==> src/rtl/symbol_slicer_block.sv <==
// Symbol slicer: integrates N = 2^SPS_LOG2 samples per symbol and maps the sum onto
// four amplitude levels, with a one-entry holding slot when the output is still full.
module symbol_slicer_block #(
    parameter int SPS_LOG2 = 2
) (
    input  logic        ip_clock,
    input  logic        ip_reset,
    input  logic [11:0] ip_data,
    input  logic        ip_valid,
    input  logic [11:0] ip_data_2,
    output logic        op_ready,
    output logic [1:0]  op_data,
    output logic        op_valid,
    input  logic        ip_ready,
    output logic [7:0]  op_sym_count
);

    localparam int N  = 1 << SPS_LOG2;
    localparam int AW = 12 + SPS_LOG2;
    localparam int CW = 16 + SPS_LOG2;
    localparam logic [SPS_LOG2-1:0] CNT_LAST = SPS_LOG2'(N - 1);

    typedef enum logic [1:0] {
        IDLE  = 2'd0,
        ACCUM = 2'd1,
        STALL = 2'd2
    } state_t;

    state_t                   state_q, state_d;
    logic signed [AW-1:0]     acc_q, acc_d;
    logic [SPS_LOG2-1:0]      cnt_q, cnt_d;
    logic [11:0]              amp_q, amp_d;
    logic [1:0]               pending_q, pending_d;
    logic [1:0]               data_q, data_d;
    logic                     valid_q, valid_d;
    logic [7:0]               count_q, count_d;

    logic signed [AW-1:0]     sample_ext;
    logic signed [AW-1:0]     sum_w;
    logic signed [CW-1:0]     d_w, t_w, t3_w, t5_w;
    logic [1:0]               decision;

    assign sample_ext = {{SPS_LOG2{ip_data[11]}}, ip_data};
    assign sum_w      = acc_q + sample_ext;

    // D = 2*sum and T = A*N, both widened so 5T cannot reach the sign bit.
    assign d_w  = {{(CW-AW-1){sum_w[AW-1]}}, sum_w, 1'b0};
    assign t_w  = {{(CW-12-SPS_LOG2){1'b0}}, amp_q, {SPS_LOG2{1'b0}}};
    assign t3_w = t_w + {t_w[CW-2:0], 1'b0};
    assign t5_w = t_w + {t_w[CW-3:0], 2'b00};

    // Strict less-than pushes ties up to the higher symbol.
    always_comb begin
        decision = 2'd3;
        if (d_w < t_w)       decision = 2'd0;
        else if (d_w < t3_w) decision = 2'd1;
        else if (d_w < t5_w) decision = 2'd2;
    end

    always_comb begin
        state_d   = state_q;
        acc_d     = acc_q;
        cnt_d     = cnt_q;
        amp_d     = amp_q;
        pending_d = pending_q;
        data_d    = data_q;
        valid_d   = valid_q;
        count_d   = count_q;

        if (valid_q && ip_ready) valid_d = 1'b0;

        case (state_q)
            IDLE: begin
                if (ip_valid) begin
                    acc_d   = sample_ext;
                    amp_d   = ip_data_2;
                    cnt_d   = SPS_LOG2'(1);
                    state_d = ACCUM;
                end
            end
            ACCUM: begin
                if (ip_valid) begin
                    if (cnt_q == CNT_LAST) begin
                        cnt_d = '0;
                        if (!valid_q || ip_ready) begin
                            data_d  = decision;
                            valid_d = 1'b1;
                            count_d = count_q + 8'd1;
                            state_d = IDLE;
                        end else begin
                            pending_d = decision;
                            state_d   = STALL;
                        end
                    end else begin
                        acc_d = sum_w;
                        cnt_d = cnt_q + SPS_LOG2'(1);
                    end
                end
            end
            STALL: begin
                if (ip_ready) begin
                    data_d  = pending_q;
                    valid_d = 1'b1;
                    count_d = count_q + 8'd1;
                    state_d = IDLE;
                end
            end
            default: state_d = IDLE;
        endcase
    end

    always_ff @(negedge ip_clock) begin
        if (ip_reset) begin
            state_q   <= IDLE;
            acc_q     <= '0;
            cnt_q     <= '0;
            amp_q     <= '0;
            pending_q <= '0;
            data_q    <= '0;
            valid_q   <= 1'b0;
            count_q   <= '0;
        end else begin
            state_q   <= state_d;
            acc_q     <= acc_d;
            cnt_q     <= cnt_d;
            amp_q     <= amp_d;
            pending_q <= pending_d;
            data_q    <= data_d;
            valid_q   <= valid_d;
            count_q   <= count_d;
        end
    end

    assign op_ready     = (state_q != STALL);
    assign op_data      = data_q;
    assign op_valid     = valid_q;
    assign op_sym_count = count_q;

endmodule

==> config.mk <==
export PLATFORM = asap7
export DESIGN_NAME = symbol_slicer_block
export DESIGN_NICKNAME = d
export VERILOG_FILES = /design/src/rtl/symbol_slicer_block.sv
export SDC_FILE = /design/constraint.sdc
export NUM_CORES = 1
export LEC_CHECK = 0
export BUFFER_PORTS_ARGS = -buffer_cell BUFx2_ASAP7_75t_R
export CAP_MARGIN = 20
export CORE_MARGIN = 1.2
export CORE_UTILIZATION = 63
export CORNER = BC
export CTS_BUF_LIST = BUFx8_ASAP7_75t_R
export CTS_CLUSTER_DIAMETER = 25
export DETAILED_ROUTE_END_ITERATION = 8
export GPL_ROUTABILITY_DRIVEN = 0
export PLACE_DENSITY = 0.85
export SETUP_SLACK_MARGIN = 20.0
export SLEW_MARGIN = 20
export SYNTH_ARGS = -nofsm -noshare
export SYNTH_HDL_FRONTEND = slang
export SYNTH_SLANG_ARGS = --single-unit
export TNS_END_PERCENT = 10
==> constraint.sdc <==
# times in ps, capacitances in fF
create_clock -name ip_clock -period 419 [get_ports ip_clock]
set_input_delay 62.85 -clock ip_clock [delete_from_list [all_inputs] [get_ports ip_clock]]
set_output_delay 62.85 -clock ip_clock [all_outputs]
set_load 0.5 [all_outputs]
# Yosys cells after proc, flatten, opt, wreduce, memory -nomap -nowiden

Cells that the tools add are included.
Widths: inputs -> output; s select.

Logic and storage cells: 71
Register bits after elaboration: 43
Bits of input ports: 28
Output and inout bits: 12

Add/sub/neg operators: 5
Equal/unequal tests: 10
$lt $le $gt $ge: 3
Muxes and demuxes: 32
Reduce and logical (&&, ||, !) cells: 12
Bitwise operators: 1

Operators with widths:

| cell                | number |
|---|---|
| $mux 14             | 3 |
| $mux 8              | 4 |
| $pmux 14 s2         | 1 |
| $mux 2              | 13 |
| $lt 15x18->1        | 1 |
| $add 14x16->17      | 1 |
| $lt 15x17->1        | 1 |
| $add 14x15->16      | 1 |
| $pmux 8 s2          | 1 |
| $lt 15x15->1        | 1 |
| $add 14x12->14      | 1 |
| $ne 2x2->1 const B  | 7 |
| $reduce_and 4->1    | 3 |
| $add 8x1->8 const B | 1 |
| $pmux 2 s2          | 2 |
| $mux 1              | 6 |
| $pmux 2 s3          | 1 |
| $reduce_and 5->1    | 1 |
| $eq 2x2->1 const B  | 2 |
| $reduce_bool 2->1   | 2 |
| $reduce_and 3->1    | 1 |
| $add 2x1->2 const B | 1 |
| $eq 2x1->1 const B  | 1 |
| $logic_not 2->1     | 1 |
| 6 further kinds     | 6 |

# Longest topological paths before layout

Gate-level depths: netlist of the first run.

Depth in word-level cells: 9
Gate-level depth with buffers: 15
Depth with buffers taken out: 15

==> impl_results.md, run 1 <==
* Status: finished with violations
* Failing checks: negative setup slack
* Hold Buf Count CTS at 0
* GRT overflow at 0
* DRC at 0
* Hold Slack at 46.3 ps
* Total power at 0.000709 W
* Ant diodes at 0
* Final Hold Vio Count at 0
* Seq/Total Area, Yosys at 17.7%
* Ys flop type: DFFLQNx1
* Clock buffer depth at 2
* Share of layout cells above drive strength 1 at 51.6%
* Synthesized area per cell at 0.119 um2
* Max incr delay on CP at 30 ps
* Pwr/cell area at 8510 mW/mm2
* Die width at 13.0 um
* Post-synthesis async set-or-reset flop share at 0%
* Sequential cell area at 12.5 um2
* DR vias at 5934
* Worst Tran Pin Value at 113 ps
* Pins Over Slew Limit at 0
* Full die area at 169 um2
* RSZ-0062 raised after global routing: true
* Final TNS setup at -766 ps
* Area Overhead vs Synth at 17.9%
* Count leader, synth: INVx1
* Slew headroom at 64.8%
* Reg clk slew, reported paths at 13 ps
* Synth area leaders: DFFLQNx1 18%, XNOR2x2 10%, OA211x2 8.4%, AO21x1 6.6%, NAND2x1 4.8%
* Final setup viols at 12
* Cell Area, Synth at 70.7 um2
* Placed insts at 770
* DRT Wirelength at 1550 um
* IO buf count at 39
* Io pins at 40
* First-pass GRT wire length at 2520 um
* Final Non-Filler Cells at 778
* Share of the synthesized area in the top cell type at 17.7%
* Synthesized net count at 625
* Clk Latency, worst-skew pair at 39 ps
* Root buf cell: BUFx8
* Worst setup margin at -124 ps
* Chip Height at 13.0 um
* CP max-delay cell: OR5x1
* Post-detail-place hpwl at 1210 um
* Clock Sinks at 43
* # fillers at 508
* CTS tree: built
* CP max FO at 4
* DR WL/cell at 1.99 um
* Gate Count Post-Synth at 595
* Core Area at 108 um2
* Ys Warns at 1
* Max cap viols at 0
* Vias in the first global route at 5573
* H-tree Lvls at 2
* Critical path endpoint category: register
* Nature of the critical path startpoint: input pin
* Most common cell on crit path: OA211x2
* Worst EP required at 248 ps
* GRT Total Usage at 11.2%
* Seq cells post-synth at 43
* Crit path cell chain: BUFx6f, AND2x4, FAx1, BUFx3, XNOR2x1, XNOR2x2, OR3x1, AO31x2, OA211x2, OA211x2, OA21x2, MAJx2, OR5x1, NAND2x1, AND2x2, OA211x2
* Maximum number of pins on one net before global-route repair at 31
* Worst VDD drop at 0.00380 V
* Final instance area at 83.3 um2
* Most frequent cells after synthesis: 60 x INVx1, 53 x AO21x1, 51 x OA211x2, 46 x XNOR2x2, 43 x DFFLQNx1
* WP buf/inv at 2
* Crit Path Category: input pin to register
* Placed cell area at 81.3 um2
* Final nets at 731
* Vias per cell at 7.63
* Critical Path AT at 372 ps
* Starting density of the core at 65.4%
* Distinct cells, synth at 43
* Skew final at 2.42 ps
* Pre-Repair DR Iteration Count at 4
* Worst hold-check path type: register to register
* CP top delay family: simple AND/OR/NAND/NOR gates
* Routed Antenna Nets at 0
* Row count at 38
* Multi-input logic area at 52.7 um2
* Num CTS Buffers at 5
* P_leak at 57.7 nW
* Area leader, netlist: DFFLQNx1
* Initial DRC count at 95
## final timing paths
kind / from / end / slack, ps / cells after the start
max: ip_data[0] / op_data[1]$_SDFFE_NP0P_ / -124 / 16
min: acc_q[13]$_SDFFE_NP0P_ / acc_q[13]$_SDFFE_NP0P_ / 46 / 1
max reg2reg: acc_q[1]$_SDFFE_NP0P_ / op_data[1]$_SDFFE_NP0P_ / 59 / 15
min reg2reg: acc_q[13]$_SDFFE_NP0P_ / acc_q[13]$_SDFFE_NP0P_ / 46 / 1
## area by class of cell
type	instances	share of cell area (%)
sequential	43	15.1
clock buffer	5	1.05
multi-input combinational	456	63.2
timing repair buffer	133	14.3
clock inverter	3	0.228
tap	76	2.66
inverter	62	3.47
## layer usage
layer  wire length [um]  vias up  track usage, %
M1                    -     2324               -
M2                  516     3230            24.1
M3                  846      345            25.7
M4                  153       35            2.07
M5                   32        0            1.91
M6                    0        0               0
M7                    0        -               0
## flip-flops by register name (all words and copies together), names as in the netlist
| signal | cells |
|---|---|
| pending_q | 2 |
| state_q | 2 |
| amp_q | 12 |
| op_valid | 1 |
| acc_q | 14 |
| cnt_q | 2 |
| op_sym_count | 8 |
| op_data | 2 |
## kinds of logic after synthesis
logic type | count (synthesis) | share of synthesized area [%]
AO/OA/AOI/OAI | 201 | 34.6
XOR/XNOR | 53 | 12.1
adder cells (fa/ha/maj) | 24 | 4.66
buffers and inverters | 96 | 8.13
flip-flops | 43 | 17.7
AND/OR/NAND/NOR | 178 | 22.8
## power breakdown
part / switching [W] / internal [W]
combinational: 0.000175 / 0.000233
clock: 0.0000573 / 0.0000572
sequential: 0.0000214 / 0.000165
total: 0.000253 / 0.000455
## per-stage QoR
stage	setup slack (ps)	util [%]
finish	-124	77.1
global route	-128	77.1
CTS	-121	77.0
detailed placement	-166	75.3
global placement	-164	75.3
floorplan	-162	-
## timing repair
| action | in CTS | in global routing |
|---|---|---|
| setup endpoints to repair | 18 | 19 |
| setup buffers | 0 | 0 |
| resized for setup | 23 | 2 |
| pin swaps | 16 | 5 |
## cells in the final DEF (no fill, tap or decap), types with 3 or more instances in the layout
cell / count
INVx1: 59
OAI22x1: 3
AND4x1: 6
AOI211x1: 12
NOR2x1: 14
BUFx8: 5
AO221x1: 6
OR2x2: 17
MAJx2: 22
OA22x2: 4
OA21x2: 22
OR3x1: 24
AND2x4: 3
AO21x1: 53
AO211x2: 7
BUFx3: 90
XNOR2x2: 46
BUFx2: 33
AO31x2: 3
OR5x1: 3
XOR2x2: 6
AND2x2: 32
DFFLQNx1: 43
BUFx6f: 7
AND3x1: 30
AOI22x1: 6
AO22x1: 4
OAI21x1: 11
OA211x2: 51
NAND2x1: 39
AOI21x1: 12
OR4x1: 4
Note: power is estimated with default switching activity, not from simulation.
==> run 2, diff against run 1 <==
--- a/config.mk
+++ b/config.mk
@@ -7,11 +7,13 @@
 export LEC_CHECK = 0
 export BUFFER_PORTS_ARGS = -buffer_cell BUFx2_ASAP7_75t_R
 export CAP_MARGIN = 20
+export CORE_ASPECT_RATIO = 0.8
 export CORE_MARGIN = 1.2
 export CORE_UTILIZATION = 63
 export CORNER = BC
 export CTS_BUF_LIST = BUFx8_ASAP7_75t_R
 export CTS_CLUSTER_DIAMETER = 25
+export CTS_CLUSTER_SIZE = 16
 export DETAILED_ROUTE_END_ITERATION = 8
 export GPL_ROUTABILITY_DRIVEN = 0
 export PLACE_DENSITY = 0.85
==> impl_results.md, run 2 (same netlist as run 1, synthesis figures left out) <==
* Status: finished with violations (unchanged)
* Failing checks: negative setup slack (unchanged)
* Sequential cell area at 12.5 um2 (unchanged)
* GRT Total Usage at 11.3% (was 11.2%)
* Core Area at 108 um2 (about the same)
* # fillers at 534 (was 508)
* Die width at 14.2 um (was 13.0 um)
* Skew final at 2.69 ps (was 2.42 ps)
* Hold Slack at 48.8 ps (was 46.3 ps)
* Pins Over Slew Limit at 0 (unchanged)
* Placed insts at 757 (was 770)
* Vias per cell at 7.73 (was 7.63)
* Final setup viols at 13 (was 12)
* CP max-delay cell: OR5x1 (unchanged)
* Worst EP required at 239 ps (was 248 ps)
* Max FFs per register at 14 (unchanged)
* Most common cell on crit path: BUFx3 (was OA211x2)
* DR WL/cell at 2.01 um (was 1.99 um)
* Area Overhead vs Synth at 16.6% (was 17.9%)
* Slew headroom at 64.0% (was 64.8%)
* DRT Wirelength at 1540 um (was 1550 um)
* Pre-CTS setup slack at -165 ps (was -166 ps)
* Crit path cell chain: BUFx6f, AND2x4, FAx1, BUFx3, BUFx3, AO21x1, AO221x1, BUFx3, AO211x2, OA211x2, OA211x2, OA21x2, MAJx2, OR5x1, NAND2x1, AO21x1, AOI21x1 (was BUFx6f, AND2x4, FAx1, BUFx3, XNOR2x1, XNOR2x2, OR3x1, AO31x2, OA211x2, OA211x2, OA21x2, MAJx2, OR5x1, NAND2x1, AND2x2, OA211x2)
* Clock Sinks at 43 (unchanged)
* CTS tree: built (unchanged)
* Worst Tran Pin Value at 115 ps (was 113 ps)
* Num CTS Buffers at 5 (unchanged)
* Critical path endpoint category: register (unchanged)
* Full die area at 169 um2 (about the same)
* IO buf count at 39 (unchanged)
* Util after Layout at 76.2% (was 77.1%)
* Nature of the critical path startpoint: input pin (unchanged)
* Worst setup margin at -124 ps (about the same)
* Most frequent cells in the layout: 86 x BUFx3, 58 x INVx1, 53 x AO21x1 (was 90 x BUFx3, 59 x INVx1, 53 x AO21x1)
* Final Hold Vio Count at 0 (unchanged)
* WP buf/inv at 4 (was 2)
* Commonest non-fill, non-tap cell in the layout: BUFx3 (unchanged)
* RSZ-0062 raised after global routing: true (unchanged)
* Setup crit start: ip_data[0] (unchanged)
* Maximum number of pins on one net before global-route repair at 21 (was 31)
* Crit Path Category: input pin to register (unchanged)
* Share of layout cells above drive strength 1 at 51.5% (was 51.6%)
* CP top delay family: compound AO/OA/AOI/OAI gates (was simple AND/OR/NAND/NOR gates)
* Final nets at 726 (was 731)
* Clk Latency, worst-skew pair at 40 ps (was 39 ps)
* Routed Antenna Nets at 0 (unchanged)
* DRC at 0 (unchanged)
* H-tree Lvls at 2 (unchanged)
* Worst hold-check path type: register to register (unchanged)
* Worst VDD drop at 0.00291 V (was 0.00380 V)
* Final Non-Filler Cells at 765 (was 778)
* Hold Buf Count CTS at 0 (unchanged)
* RR Startpoint: acc_q[1]$_SDFFE_NP0P_ (unchanged)
* Io pins at 40 (unchanged)
* Clock buffer depth at 2 (unchanged)
* Max incr delay on CP at 30 ps (about the same)
* Vias in the first global route at 5568 (was 5573)
* Multi-input logic area at 52.7 um2 (about the same)
* Chip Height at 11.9 um (was 13.0 um)
* DR vias at 5913 (was 5934)
* Initial DRC count at 190 (was 95)
* Pre-Repair DR Iteration Count at 4 (unchanged)
* Reg clk slew, reported paths at 12 ps (was 13 ps)
* Largest Register: acc_q (unchanged)
* Worst hold start: acc_q[13]$_SDFFE_NP0P_ (unchanged)
* Max cap viols at 0 (unchanged)
* CP max FO at 4 (unchanged)
* Row count at 34 (was 38)
* First-pass GRT wire length at 2520 um (about the same)
* P_leak at 56.8 nW (was 57.7 nW)
* Pwr/cell area at 8620 mW/mm2 (was 8510 mW/mm2)
* Ant diodes at 0 (unchanged)
* Root buf cell: BUFx8 (unchanged)
* Starting density of the core at 65.4% (about the same)
* Post-detail-place hpwl at 1230 um (was 1210 um)
* GRT overflow at 0 (unchanged)
* Critical Path AT at 362 ps (was 372 ps)
[run 2: cell count changes in the layout (fill, tap and decap cells not counted), sizes merged]
| cell | previous run | this run |
|---|---|---|
| BUF | 138 | 133 |
[run 2: layer usage]
| layer | vias to the layer above | wire length, um | global-route usage, % |
|---|---|---|---|
| M1 | 2315 | - | - |
| M2 | 3205 | 581 | 27.0 |
| M3 | 362 | 762 | 23.2 |
| M4 | 31 | 166 | 2.37 |
| M5 | 0 | 28 | 1.86 |
| M6 | 0 | 0 | 0 |
| M7 | - | 0 | 0 |
[run 2: where the power goes]
part           total, W  switching [W]  internal, W
clock network  0.000119      0.0000605    0.0000582
registers      0.000186      0.0000212     0.000165
logic          0.000406       0.000175     0.000231
[run 2: final timing paths]
kind / slack [ps] / cells after the start / to
min: 49 / 1 / acc_q[13]$_SDFFE_NP0P_
min reg2reg: 49 / 1 / acc_q[13]$_SDFFE_NP0P_
max reg2reg: 55 / 16 / op_data[0]$_SDFFE_NP0P_
max: -124 / 17 / op_data[0]$_SDFFE_NP0P_
[run 2: final cells by class]
| type | count | share of cell area, % |
|---|---|---|
| multi-input cells | 456 | 64.0 |
| flip-flops and latches | 43 | 15.2 |
| repair buffers | 128 | 13.6 |
| inverters | 62 | 3.47 |
| well taps | 68 | 2.41 |
| clock buffers | 5 | 1.06 |
| clock inverters | 3 | 0.283 |
[run 2: metrics by stage]
step           setup TNS [ps]  power (W)  instance area [um2]
6_report                 -803   0.000710                 82.4
5_1_grt                  -865   0.000729                 82.4
3_3_place_gp            -1500   0.000582                 80.6
2_1_floorplan           -1242   0.000508                 70.7
3_5_place_dp            -1548   0.000588                 80.6
4_1_cts                  -784   0.000708                 82.2
[run 2: what timing repair did]
item / in CTS / in global routing
setup endpoints to repair: 18 / 19
pin swaps: 12 / 10
setup buffers: 0 / 0
resized for setup: 19 / 3
==> run 3, diff against run 2 <==
--- a/config.mk
+++ b/config.mk
@@ -8,7 +8,7 @@
 export BUFFER_PORTS_ARGS = -buffer_cell BUFx2_ASAP7_75t_R
 export CAP_MARGIN = 20
 export CORE_ASPECT_RATIO = 0.8
-export CORE_MARGIN = 1.2
+export CORE_MARGIN = 1
 export CORE_UTILIZATION = 63
 export CORNER = BC
 export CTS_BUF_LIST = BUFx8_ASAP7_75t_R
==> impl_results.md, run 3 (same netlist as run 1, synthesis figures left out) <==
* Critical Path End: op_data[1]$_SDFFE_NP0P_ (was op_data[0]$_SDFFE_NP0P_)
* Max FFs per register at 14 (unchanged)
* Commonest non-fill, non-tap cell in the layout: BUFx3 (unchanged)
* # fillers at 546 (was 534)
* DRT Wirelength at 1510 um (was 1540 um)
* Ant diodes at 0 (unchanged)
* Setup crit start: ip_data[0] (unchanged)
* Routed Antenna Nets at 0 (unchanged)
* Final nets at 722 (was 726)
* R2R cell count at 15 (was 16)
* Max cap viols at 0 (unchanged)
* Root buf cell: BUFx8 (unchanged)
* Skew final at 2.74 ps (was 2.69 ps)
* Worst hold-check path type: register to register (unchanged)
* Clk Latency, worst-skew pair at 40 ps (about the same)
* Slew headroom at 63.4% (was 64.0%)
* Most frequent cells in the layout: 79 x BUFx3, 58 x INVx1, 53 x AO21x1 (was 86 x BUFx3, 58 x INVx1, 53 x AO21x1)
* Core Area at 108 um2 (unchanged)
* Status: finished with violations (unchanged)
* Worst Tran Pin Value at 117 ps (was 115 ps)
* Area Overhead vs Synth at 16.3% (was 16.6%)
* Hold Buf Count CTS at 0 (unchanged)
* P_leak at 56.5 nW (was 56.8 nW)
* Critical path endpoint category: register (unchanged)
* GRT Total Usage at 11.4% (was 11.3%)
* DR WL/cell at 1.99 um (was 2.01 um)
* Nature of the critical path startpoint: input pin (unchanged)
* R2R Path End: op_data[1]$_SDFFE_NP0P_ (was op_data[0]$_SDFFE_NP0P_)
* Io pins at 40 (unchanged)
* Row count at 34 (unchanged)
* Reg clk slew, reported paths at 14 ps (was 12 ps)
* DR vias at 5957 (was 5913)
* Post-detail-place hpwl at 1200 um (was 1230 um)
* DRC at 0 (unchanged)
* Worst setup margin at -127 ps (was -124 ps)
* RR Startpoint: acc_q[1]$_SDFFE_NP0P_ (unchanged)
* Placed cell area at 80.3 um2 (was 80.6 um2)
* Worst EP required at 248 ps (was 239 ps)
* GRT overflow at 0 (unchanged)
* Post-CTS setup buffers at 0 (unchanged)
* CTS tree: built (unchanged)
* Crit Path Category: input pin to register (unchanged)
* R2r setup slk at 55 ps (about the same)
* CP max FO at 4 (unchanged)
* Vias per cell at 7.83 (was 7.73)
* RSZ-0062 raised after global routing: true (unchanged)
* IO buf count at 39 (unchanged)
* Full die area at 159 um2 (was 169 um2)
* Clock Sinks at 43 (unchanged)
* Starting density of the core at 65.4% (unchanged)
* First-pass GRT wire length at 2470 um (was 2520 um)
* Maximum number of pins on one net before global-route repair at 23 (was 21)
* Failing checks: negative setup slack (unchanged)
* Total power at 0.000709 W (was 0.000710 W)
* Final instance area at 82.1 um2 (was 82.4 um2)
* Final setup viols at 13 (unchanged)
* H-tree Lvls at 2 (unchanged)
* Clock buffer depth at 2 (unchanged)
* Largest Register: acc_q (unchanged)
* Initial DRC count at 116 (was 190)
* Vias in the first global route at 5472 (was 5568)
* Pins Over Slew Limit at 0 (unchanged)
* Pre-Repair DR Iteration Count at 4 (unchanged)
* Pre-CTS setup slack at -170 ps (was -165 ps)
* Pwr/cell area at 8630 mW/mm2 (was 8620 mW/mm2)
* Share of layout cells above drive strength 1 at 51.7% (was 51.5%)
* Worst VDD drop at 0.00280 V (was 0.00291 V)
* Num CTS Buffers at 5 (unchanged)
* Die width at 13.8 um (was 14.2 um)
* Critical Path AT at 376 ps (was 362 ps)
* Chip Height at 11.5 um (was 11.9 um)
* Final Hold Vio Count at 0 (unchanged)
run 3: changes by cell type in the layout (fill, tap and decap cells not counted), moves of 2 or more:
cell	change
BUFx4f	-2
BUFx2	+3
BUFx6f	+2
BUFx3	-7
run 3: layout make-up:
class	count	area, um2	share of cell area (%)
clock buffer	5	0.875	1.06
timing repair buffer	124	10.8	13.2
multi-input combinational	456	52.8	64.3
inverter	62	2.86	3.48
tap	68	1.98	2.41
sequential	43	12.5	15.3
clock inverter	3	0.233	0.284
run 3: layer usage:
layer	wire (um)	global-route usage, %
M4	170	1.92
M3	739	23.4
M2	581	27.9
M5	24	1.53
M7	0	0
M6	0	0
run 3: critical path, stage by stage:
cell	delay [ps]
BUFx6f	9
AND2x4	12
FAx1	19
BUFx3	21
XNOR2x1	16
XNOR2x2	29
OR3x1	23
AO31x2	16
OA211x2	25
OA211x2	22
OA21x2	18
MAJx2	19
OR5x1	31
NAND2x1	16
AND2x2	16
OA211x2	18
run 3: worst min path at each step:
stage                                start                     end  cells after the start
finish              acc_q[13]$_SDFFE_NP0P_  acc_q[13]$_SDFFE_NP0P_                      1
global route        acc_q[13]$_SDFFE_NP0P_  acc_q[13]$_SDFFE_NP0P_                      1
CTS                 acc_q[13]$_SDFFE_NP0P_  acc_q[13]$_SDFFE_NP0P_                      1
detailed placement  acc_q[13]$_SDFFE_NP0P_  acc_q[13]$_SDFFE_NP0P_                      1
global placement    acc_q[13]$_SDFFE_NP0P_  acc_q[13]$_SDFFE_NP0P_                      1
floorplan           acc_q[13]$_SDFFE_NP0P_  acc_q[13]$_SDFFE_NP0P_                      1
run 3: power by group:
| group | switching, W | total, W | internal (W) |
|---|---|---|---|
| Combinational | 0.000176 | 0.000406 | 0.000230 |
| Sequential | 0.0000208 | 0.000185 | 0.000165 |
| Clock | 0.0000593 | 0.000117 | 0.0000582 |
| Total | 0.000256 | 0.000709 | 0.000453 |
run 3: timing repair:
item                                    CTS  global route
hold endpoints to repair                  0             0
pin swaps                                14             8
endpoints found under the setup margin   18            19
gates cloned                              0             0
resized for setup                        16             4
run 3: metrics by stage:
stage / cells / util [%] / TNS, ps / hold WS, ps
after floorplan: 595 / - / -1242 / 43.7
after global placement: 753 / 74.3 / -1482 / 44.9
after detailed placement: 753 / 74.3 / -1560 / 45.6
after CTS: 761 / 75.8 / -780 / 47.2
after global routing: 761 / 76.0 / -849 / 47.7
final: 761 / 76.0 / -781 / 47.3
